File: src/rtl/pkt_rx_buffer.sv
//==============================================================================
// Module      : pkt_rx_buffer
// Description : Store-and-forward ingress buffer; framing check, drop by
//               write-pointer rollback, committed packets out on valid/ready.
// Revision    : 1.0 - initial release
//==============================================================================
`timescale 1ns/1ps
`default_nettype none

module pkt_rx_buffer #(
    parameter int DATA_W    = 32,
    parameter int DEPTH     = 64,
    parameter int MAX_WORDS = 16,
    parameter int CNT_W     = 16
) (
    input  logic                     clk,
    input  logic                     rst,
    input  logic                     in_valid,
    input  logic [DATA_W-1:0]        in_port,
    input  logic                     in_sop,
    input  logic                     in_eop,
    output logic                     out_valid,
    input  logic                     out_ready,
    output logic [DATA_W-1:0]        out_port,
    output logic                     out_sop,
    output logic                     out_eop,
    output logic [$clog2(DEPTH):0]   pkt_count,
    output logic [CNT_W-1:0]         ok_cnt,
    output logic [CNT_W-1:0]         drop_cnt,
    output logic [CNT_W-1:0]         orphan_cnt
);

    localparam int c_AW = $clog2(DEPTH);
    localparam int c_PW = c_AW + 1;
    localparam int c_LW = $clog2(MAX_WORDS + 1);

    localparam logic [c_PW-1:0] c_DEPTH   = c_PW'(DEPTH);
    localparam logic [c_PW-1:0] c_PTR_ONE = c_PW'(1);
    localparam logic [c_LW-1:0] c_MAX_LEN = c_LW'(MAX_WORDS);
    localparam logic [c_LW-1:0] c_LEN_ONE = c_LW'(1);

    typedef enum logic [1:0] {
        ST_IDLE    = 2'd0,
        ST_RECV    = 2'd1,
        ST_DISCARD = 2'd2
    } state_t;

    state_t              r_state;
    state_t              w_state_nxt;
    logic [c_PW-1:0]     r_wr_ptr;
    logic [c_PW-1:0]     r_spec_ptr;
    logic [c_PW-1:0]     r_rd_ptr;
    logic [c_PW-1:0]     w_wr_nxt;
    logic [c_PW-1:0]     w_spec_nxt;
    logic [c_LW-1:0]     r_len;
    logic [c_LW-1:0]     w_len_nxt;
    logic [c_PW-1:0]     r_pkt_count;
    logic [CNT_W-1:0]    r_ok_cnt;
    logic [CNT_W-1:0]    r_drop_cnt;
    logic [CNT_W-1:0]    r_orphan_cnt;

    logic [DATA_W+1:0]   r_mem [DEPTH];
    logic [DATA_W+1:0]   w_rdata;
    logic [c_AW-1:0]     w_waddr;
    logic                w_we;
    logic                w_commit;
    logic                w_drop;
    logic                w_orphan;
    logic                w_sop_path;
    logic                w_rd;
    logic                w_full_spec;
    logic                w_full_wr;

    assign w_rdata     = r_mem[r_rd_ptr[c_AW-1:0]];
    assign out_valid   = (r_rd_ptr != r_wr_ptr);
    assign out_port    = w_rdata[DATA_W-1:0];
    assign out_eop     = w_rdata[DATA_W];
    assign out_sop     = w_rdata[DATA_W+1];
    assign w_rd        = out_valid && out_ready;
    // Occupancy uses the pre-read rd_ptr, so a read never frees space early.
    assign w_full_spec = ((r_spec_ptr - r_rd_ptr) == c_DEPTH);
    assign w_full_wr   = ((r_wr_ptr - r_rd_ptr) == c_DEPTH);

    assign pkt_count   = r_pkt_count;
    assign ok_cnt      = r_ok_cnt;
    assign drop_cnt    = r_drop_cnt;
    assign orphan_cnt  = r_orphan_cnt;

    always_comb begin
        w_state_nxt = r_state;
        w_spec_nxt  = r_spec_ptr;
        w_wr_nxt    = r_wr_ptr;
        w_len_nxt   = r_len;
        w_we        = 1'b0;
        w_waddr     = r_spec_ptr[c_AW-1:0];
        w_commit    = 1'b0;
        w_drop      = 1'b0;
        w_orphan    = 1'b0;
        w_sop_path  = 1'b0;
        if (in_valid) begin
            case (r_state)
                ST_IDLE: begin
                    if (in_sop) w_sop_path = 1'b1;
                    else        w_orphan   = 1'b1;
                end
                ST_RECV: begin
                    if (in_sop) begin
                        w_drop     = 1'b1;
                        w_sop_path = 1'b1;
                    end else if ((r_len == c_MAX_LEN) || w_full_spec) begin
                        w_spec_nxt  = r_wr_ptr;
                        w_drop      = 1'b1;
                        w_state_nxt = in_eop ? ST_IDLE : ST_DISCARD;
                    end else begin
                        w_we       = 1'b1;
                        w_spec_nxt = r_spec_ptr + c_PTR_ONE;
                        w_len_nxt  = r_len + c_LEN_ONE;
                        if (in_eop) begin
                            w_commit    = 1'b1;
                            w_wr_nxt    = r_spec_ptr + c_PTR_ONE;
                            w_state_nxt = ST_IDLE;
                        end
                    end
                end
                ST_DISCARD: begin
                    if (in_sop)      w_sop_path  = 1'b1;
                    else if (in_eop) w_state_nxt = ST_IDLE;
                end
                default: w_state_nxt = ST_IDLE;
            endcase
            // A new packet always starts at the committed end: any open packet is rolled back.
            if (w_sop_path) begin
                if (w_full_wr) begin
                    w_drop      = 1'b1;
                    w_spec_nxt  = r_wr_ptr;
                    w_state_nxt = in_eop ? ST_IDLE : ST_DISCARD;
                end else begin
                    w_we       = 1'b1;
                    w_waddr    = r_wr_ptr[c_AW-1:0];
                    w_spec_nxt = r_wr_ptr + c_PTR_ONE;
                    w_len_nxt  = c_LEN_ONE;
                    if (in_eop) begin
                        w_commit    = 1'b1;
                        w_wr_nxt    = r_wr_ptr + c_PTR_ONE;
                        w_state_nxt = ST_IDLE;
                    end else begin
                        w_state_nxt = ST_RECV;
                    end
                end
            end
        end
    end

    always_ff @(posedge clk) begin
        if (w_we) r_mem[w_waddr] <= {in_sop, in_eop, in_port};
    end

    always_ff @(posedge clk or posedge rst) begin
        if (rst) begin
            r_state      <= ST_IDLE;
            r_wr_ptr     <= '0;
            r_spec_ptr   <= '0;
            r_rd_ptr     <= '0;
            r_len        <= '0;
            r_pkt_count  <= '0;
            r_ok_cnt     <= '0;
            r_drop_cnt   <= '0;
            r_orphan_cnt <= '0;
        end else begin
            r_state    <= w_state_nxt;
            r_wr_ptr   <= w_wr_nxt;
            r_spec_ptr <= w_spec_nxt;
            r_len      <= w_len_nxt;
            if (w_rd) r_rd_ptr <= r_rd_ptr + c_PTR_ONE;
            case ({w_commit, w_rd && out_eop})
                2'b10:   r_pkt_count <= r_pkt_count + c_PTR_ONE;
                2'b01:   r_pkt_count <= r_pkt_count - c_PTR_ONE;
                default: r_pkt_count <= r_pkt_count;
            endcase
            if (w_commit && (r_ok_cnt != '1))     r_ok_cnt     <= r_ok_cnt + 1'b1;
            if (w_drop && (r_drop_cnt != '1))     r_drop_cnt   <= r_drop_cnt + 1'b1;
            if (w_orphan && (r_orphan_cnt != '1)) r_orphan_cnt <= r_orphan_cnt + 1'b1;
        end
    end

endmodule

`default_nettype wire

File: config.mk
export PLATFORM = asap7
export DESIGN_NAME = pkt_rx_buffer
export DESIGN_NICKNAME = d
export VERILOG_FILES = /design/src/rtl/pkt_rx_buffer.sv
export SDC_FILE = /design/constraint.sdc
export NUM_CORES = 2
export LEC_CHECK = 0
export ABC_AREA = 1
export ABC_CLOCK_PERIOD_IN_PS = 360
export BUFFER_PORTS_ARGS = -buffer_cell BUFx2_ASAP7_75t_R
export CELL_PAD_IN_SITES_DETAIL_PLACEMENT = 1
export CELL_PAD_IN_SITES_GLOBAL_PLACEMENT = 2
export CORE_MARGIN = 0.75
export CORE_UTILIZATION = 39
export CORNER = BC
export DETAILED_ROUTE_END_ITERATION = 16
export HOLD_SLACK_MARGIN = 8.0
export PLACE_DENSITY_LB_ADDON = 0.1
export SLEW_MARGIN = 20
export SYNTH_ARGS = -nofsm -noshare
export SYNTH_HDL_FRONTEND = slang
export SYNTH_SLANG_ARGS = --single-unit
File: constraint.sdc
# times in ps, capacitances in fF
create_clock -name clk -period 360 [get_ports clk]
set_clock_uncertainty 5 [all_clocks]
set_input_delay 90 -clock clk [delete_from_list [all_inputs] [get_ports clk]]
set_output_delay 90 -clock clk [all_outputs]
set_load 5 [all_outputs]
# Word level (Yosys, flattened, before mapping)

Memories as Yosys holds them, arrays and structs flattened.
Index checks and enable logic that the tools add are counted.

Bits in writable memories: 2176
Output and inout bits: 90
Memories kept: 1
Logic and storage cells: 106
Input port bits: 38
Register bits after elaboration: 83

Memories:

| memory | depth | bits a word | read ports | clocked after memory_dff | write ports | RTL line | RTL |
|---|---|---|---|---|---|---|---|
| r_mem  | 64    | 34          | 1          | 0                        | 1           | 62       | `logic [DATA_W+1:0] r_mem [DEPTH];` |

Equal/unequal tests: 15
Reduce and logical (&&, ||, !) cells: 12
Add/subtract/negate cells: 11
Mux-type cells: 58

Operators with widths:

| cell                    | count |
|---|---|
| $mux W7                 | 12 |
| $add A16 B1 Y16 const B | 3 |
| $ne A16 B16 Y1 const B  | 3 |
| $mux W1                 | 29 |
| $add A7 B1 Y7 const B   | 4 |
| $mux W5                 | 5 |
| $mux W6                 | 3 |
| $eq A7 B7 Y1 const B    | 2 |
| $mux W2                 | 7 |
| $pmux W7 S2             | 1 |
| $sub A7 B7 Y7           | 2 |
| $ne A7 B7 Y1            | 1 |
| $sub A7 B1 Y7 const B   | 1 |
| $ne A3 B3 Y1 const B    | 2 |
| $pmux W2 S3             | 1 |
| $add A5 B1 Y5 const B   | 1 |
| $eq A5 B5 Y1 const B    | 1 |
| $logic_and A1 B1 Y1     | 5 |
| $eq A2 B1 Y1 const B    | 2 |
| $eq A2 B2 Y1 const B    | 2 |
| $reduce_and A4 Y1       | 1 |
| $reduce_bool A2 Y1      | 2 |
| $reduce_and A3 Y1       | 1 |
| $reduce_or A3 Y1        | 1 |
| 4 further kinds         | 4 |

# Logic depth before layout (Yosys ltp)

Word-level depth: 12
Depth in mapped cells: 18

# Least setup slack after synthesis

No wires, ideal clock.

Path kind: register to output
Start: register r_rd_ptr[1]
End: output port out_port[6]
Setup slack: -45.0 ps
Required time: 265.0 ps
Buffers on the path: 5
Arrival time: 310.0 ps
Stages on the path, launching flop included: 13
Path through: DFFASRHQNx1 > BUFx3 > NOR2x1 > INVx1 > BUFx3 > BUFx2 > BUFx2 > BUFx2 > OA211x2 > AO21x1 > AOI21x1 > AOI221x1 > AOI21x1

Word-level cells in the longest chain between the ends: 1

RTL lines:

| element                | RTL line | RTL |
|---|---|---|
| start, declared        | 52       | `logic [c_PW-1:0] r_rd_ptr;` |
| start signal, assigned | 174      | `if (w_rd) r_rd_ptr <= r_rd_ptr + c_PTR_ONE;` |
| $mem_v2 Z64 W34        | --       |  |
| end, declared          | 24       | `output logic [DATA_W-1:0] out_port,` |

Every way passes these cells.

# Final worst setup path

Start: register r_rd_ptr[0]
End: output port out_port[10]

The elaborated chain is that of the path after synthesis.

==> results.yml <==
global_route:
  grt_pass1_wl_microns: 66500
  first_global_vias: 95178
  grt_overflow: 0
  grt_max_degree: 66
  grt_usage_pct: 14.0
placed_design:
  io_buffer_count: 127
  hpwl_microns: 33600
  place.gp.congestion: 0.587
critical_path:
  crit_path_cell_trace: "BUFx10, BUFx3, BUFx12f, BUFx6f, BUFx3, AO21x1, AO21x1, OA211x2, NOR2x1, AO32x1, OA21x2, AO21x1, BUFx3"
  slowest_stage: "DFFASRHQNx1"
  rr_startpoint: "r_rd_ptr[0]"
  cp.arrival_ps: 432
  cpLargestDelayFamily: "compound AO/OA/AOI/OAI gates"
  crit_buf_inv: 6
  worstSetupPathType: "reg2out"
  max_stage_delay_ps: 47
  critPathLaunchType: "flop"
  critPathLaunch: "r_rd_ptr[0]"
  end_kind: "primary output"
  critPathMaxFanout: 14
  required_ps: 265
timing:
  grt_setup_unrepaired: "yes"
  maxSlewHeadroom_pct: 39.2
  setup_viol: 2246
  period_minus_slack_ps: 527
  drv_slew: 0
  worstMarginPinSlew_ps: 195
  hold_viol: 0
  fmax_mhz: 1900
  fin_crit_sh_pct: 146
  finalWorstSetupSlack_ps: -167
  timing.setup.tns_ps: -121128
job:
  maxCapViolCount: 0
route:
  drtIter0Drc: 2243
  maxUsedRoutingLayer: "M5"
  ant_nets: 0
  num_vias: 108784
  drt_drc_violations_left: 0
  dr.pass1.iters: 7
  wl_per_cell_microns: 3.90
  wl_m2_microns: 20700
  routed_wl_microns: 49000
  wl_m4_microns: 3680
  routed-wl-m3_microns: 24000
  vias_per_cell: 8.66
synthesis:
  async_reset_ff_share_pct: 3.67
  syn_inst: 11140
  yosys-top-cells-area: "DFFHQNx1 43%, AO21x1 20%, NOR2x1 14%"
  synth_fa_ha_area_share_pct: 0.0138
  synth_top_area_share_pct: 42.9
  synthMostInstantiatedCell: "AO21x1"
  synthTopCellsByCount: "3396 x AO21x1, 2312 x NOR2x1, 2176 x DFFHQNx1"
  syn_area_sq_um: 1480
  synth_comb_area_leader: "compound AO/OA/AOI/OAI gates"
  yosys.area.top_type: "DFFHQNx1"
  synthFlopType: "DFFHQNx1"
  synth-compound-area-share_pct: 30.7
  synth_xor_area_share_pct: 0.894
  seq_area_frac_synth_pct: 45.1
  avgSynthCellArea_sq_um: 0.133
  synth-simple-area-share_pct: 16.4
  synth-seq-cells: 2259
  yosysWarnings: 1
  synth_cell_types: 48
power:
  cellLeakagePower_nw: 1080
  ir_worst_vdd_mv: 7.79
  cellPowerDensity_nw_per_um2: 31900
cells_and_area:
  final_nets: 11826
  final.fill_count: 22113
  n_antenna_cell: 0
  drive_gt1_share_pct: 25.6
  fin_util_pct: 44.4
  area_growth_pct: 13.4
cts:
  clk_path_buf_depth: 4
  cts-root-buf: "BUFx16f"
  path_clk_slew_ps: 16
  htree_num_levels: 4
  cts.sinks: 2259
  clock_latency_ps: 101
  cts_tree: "done"
  cts_buffers: 135
die:
  ios: 128
  initial_core_util_pct: 39.2
  design.die.area_sq_um: 3980
  die_h_microns: 63.1
  core_area_sq_um: 3770
  die_w_microns: 63.1
  rows: 227
status:
  status: "finished, violations left"
  violations: "setup timing"
worst_hold_path:
  worstHoldStart: "in_port[3]"
  min_path_type: "in2reg"
## placed cells by master, fill, tap and decap left out, types with 129 or more instances in the layout
| master | synthesis | routed |
|---|---|---|
| AO21x1 | 3396 | 3369 |
| AO221x1 | 165 | 162 |
| AOI21x1 | 129 | 129 |
| BUFx3 | 136 | 687 |
| BUFx6f | 68 | 595 |
| DFFHQNx1 | 2176 | 2176 |
| INVx1 | 239 | 226 |
| NOR2x1 | 2312 | 2250 |
| NOR2x2 | 69 | 131 |
| OA21x2 | 824 | 824 |
## layer usage
layer / vias up / global-route usage [%]
M7: - / 0
M3: 5225 / 29.2
M5: 0 / 1.38
M1: 38878 / -
M6: 0 / 0
M2: 64255 / 34.8
M4: 426 / 2.46
## final timing paths
check | endpoint | slack [ps] | depth (start not counted)
max in group asynchronous | r_rd_ptr[2] | 226 | 5
worst max register to register | r_mem[1][16] | -76 | 22
min in group asynchronous | orphan_cnt[12] | 31 | 4
worst min register to register | drop_cnt[15] | 35 | 1
worst min-delay path | r_mem[33][3] | 29 | 2
worst max-delay path | out_port[10] | -167 | 13
## metrics by stage
| stage | hold slack (ps) | instance area, sq um | cells | worst slack, ps | power (mW) |
|---|---|---|---|---|---|
| detailed placement | 35.1 | 1560 | 12131 | -103 | 42.6 |
| global route | 20.3 | 1680 | 12567 | -181 | 54.7 |
| finish | 29.3 | 1680 | 12567 | -167 | 53.4 |
| CTS | 8.91 | 1660 | 12480 | -176 | 53.0 |
| floorplan | 33.1 | 1480 | 11222 | -2.26 | 37.4 |
| global placement | 34.8 | 1560 | 12131 | -103 | 42.5 |
## flip-flops by register name, summed over array words and instances, names as in the netlist
signal	flops
orphan_cnt	16
r_state	2
r_len	5
drop_cnt	16
r_spec_ptr	7
r_mem	2176
r_rd_ptr	7
r_wr_ptr	7
pkt_count	7
ok_cnt	16
## final cells by class
type	count	area (sq um)	area share, %
flip-flops and latches	2259	666	39.8
inverters	246	11.6	0.695
clock inverters	14	1.15	0.0688
clock buffers	220	70.7	4.22
repair buffers	1535	187	11.2
tie cells	83	3.63	0.217
well taps	683	19.9	1.19
multi-input cells	7527	715	42.7
## what timing repair did
action | in CTS | in global routing
endpoints found under the hold margin | 60 | 0
cloned | 13 | 30
hold buffers | 9 | 0
setup buffers | 94 | 60
pin swaps | 86 | 77
gates resized for setup | 317 | 195
endpoints found under the setup margin | 2164 | 2248
## cell families (layout without fill, tap and decap cells)
group | count (synthesis) | count (layout)
AOI/OAI and AO/OA | 4756 | 4756
buffers and inverters | 1353 | 2015
and+or+nand+nor | 2688 | 2688
xor gates and xnor gates | 82 | 82
adders and majority gates | 1 | 1
DFF | 2259 | 2259
other | 1 | 83
## power by group
part	switching, mW	leakage, nW	total, mW	internal, mW
Clock	3.60	72.2	9.38	5.77
Sequential	2.77	300	19.0	16.2
Combinational	11.4	704	25.0	13.6
Note: power is estimated with default switching activity, not from simulation.
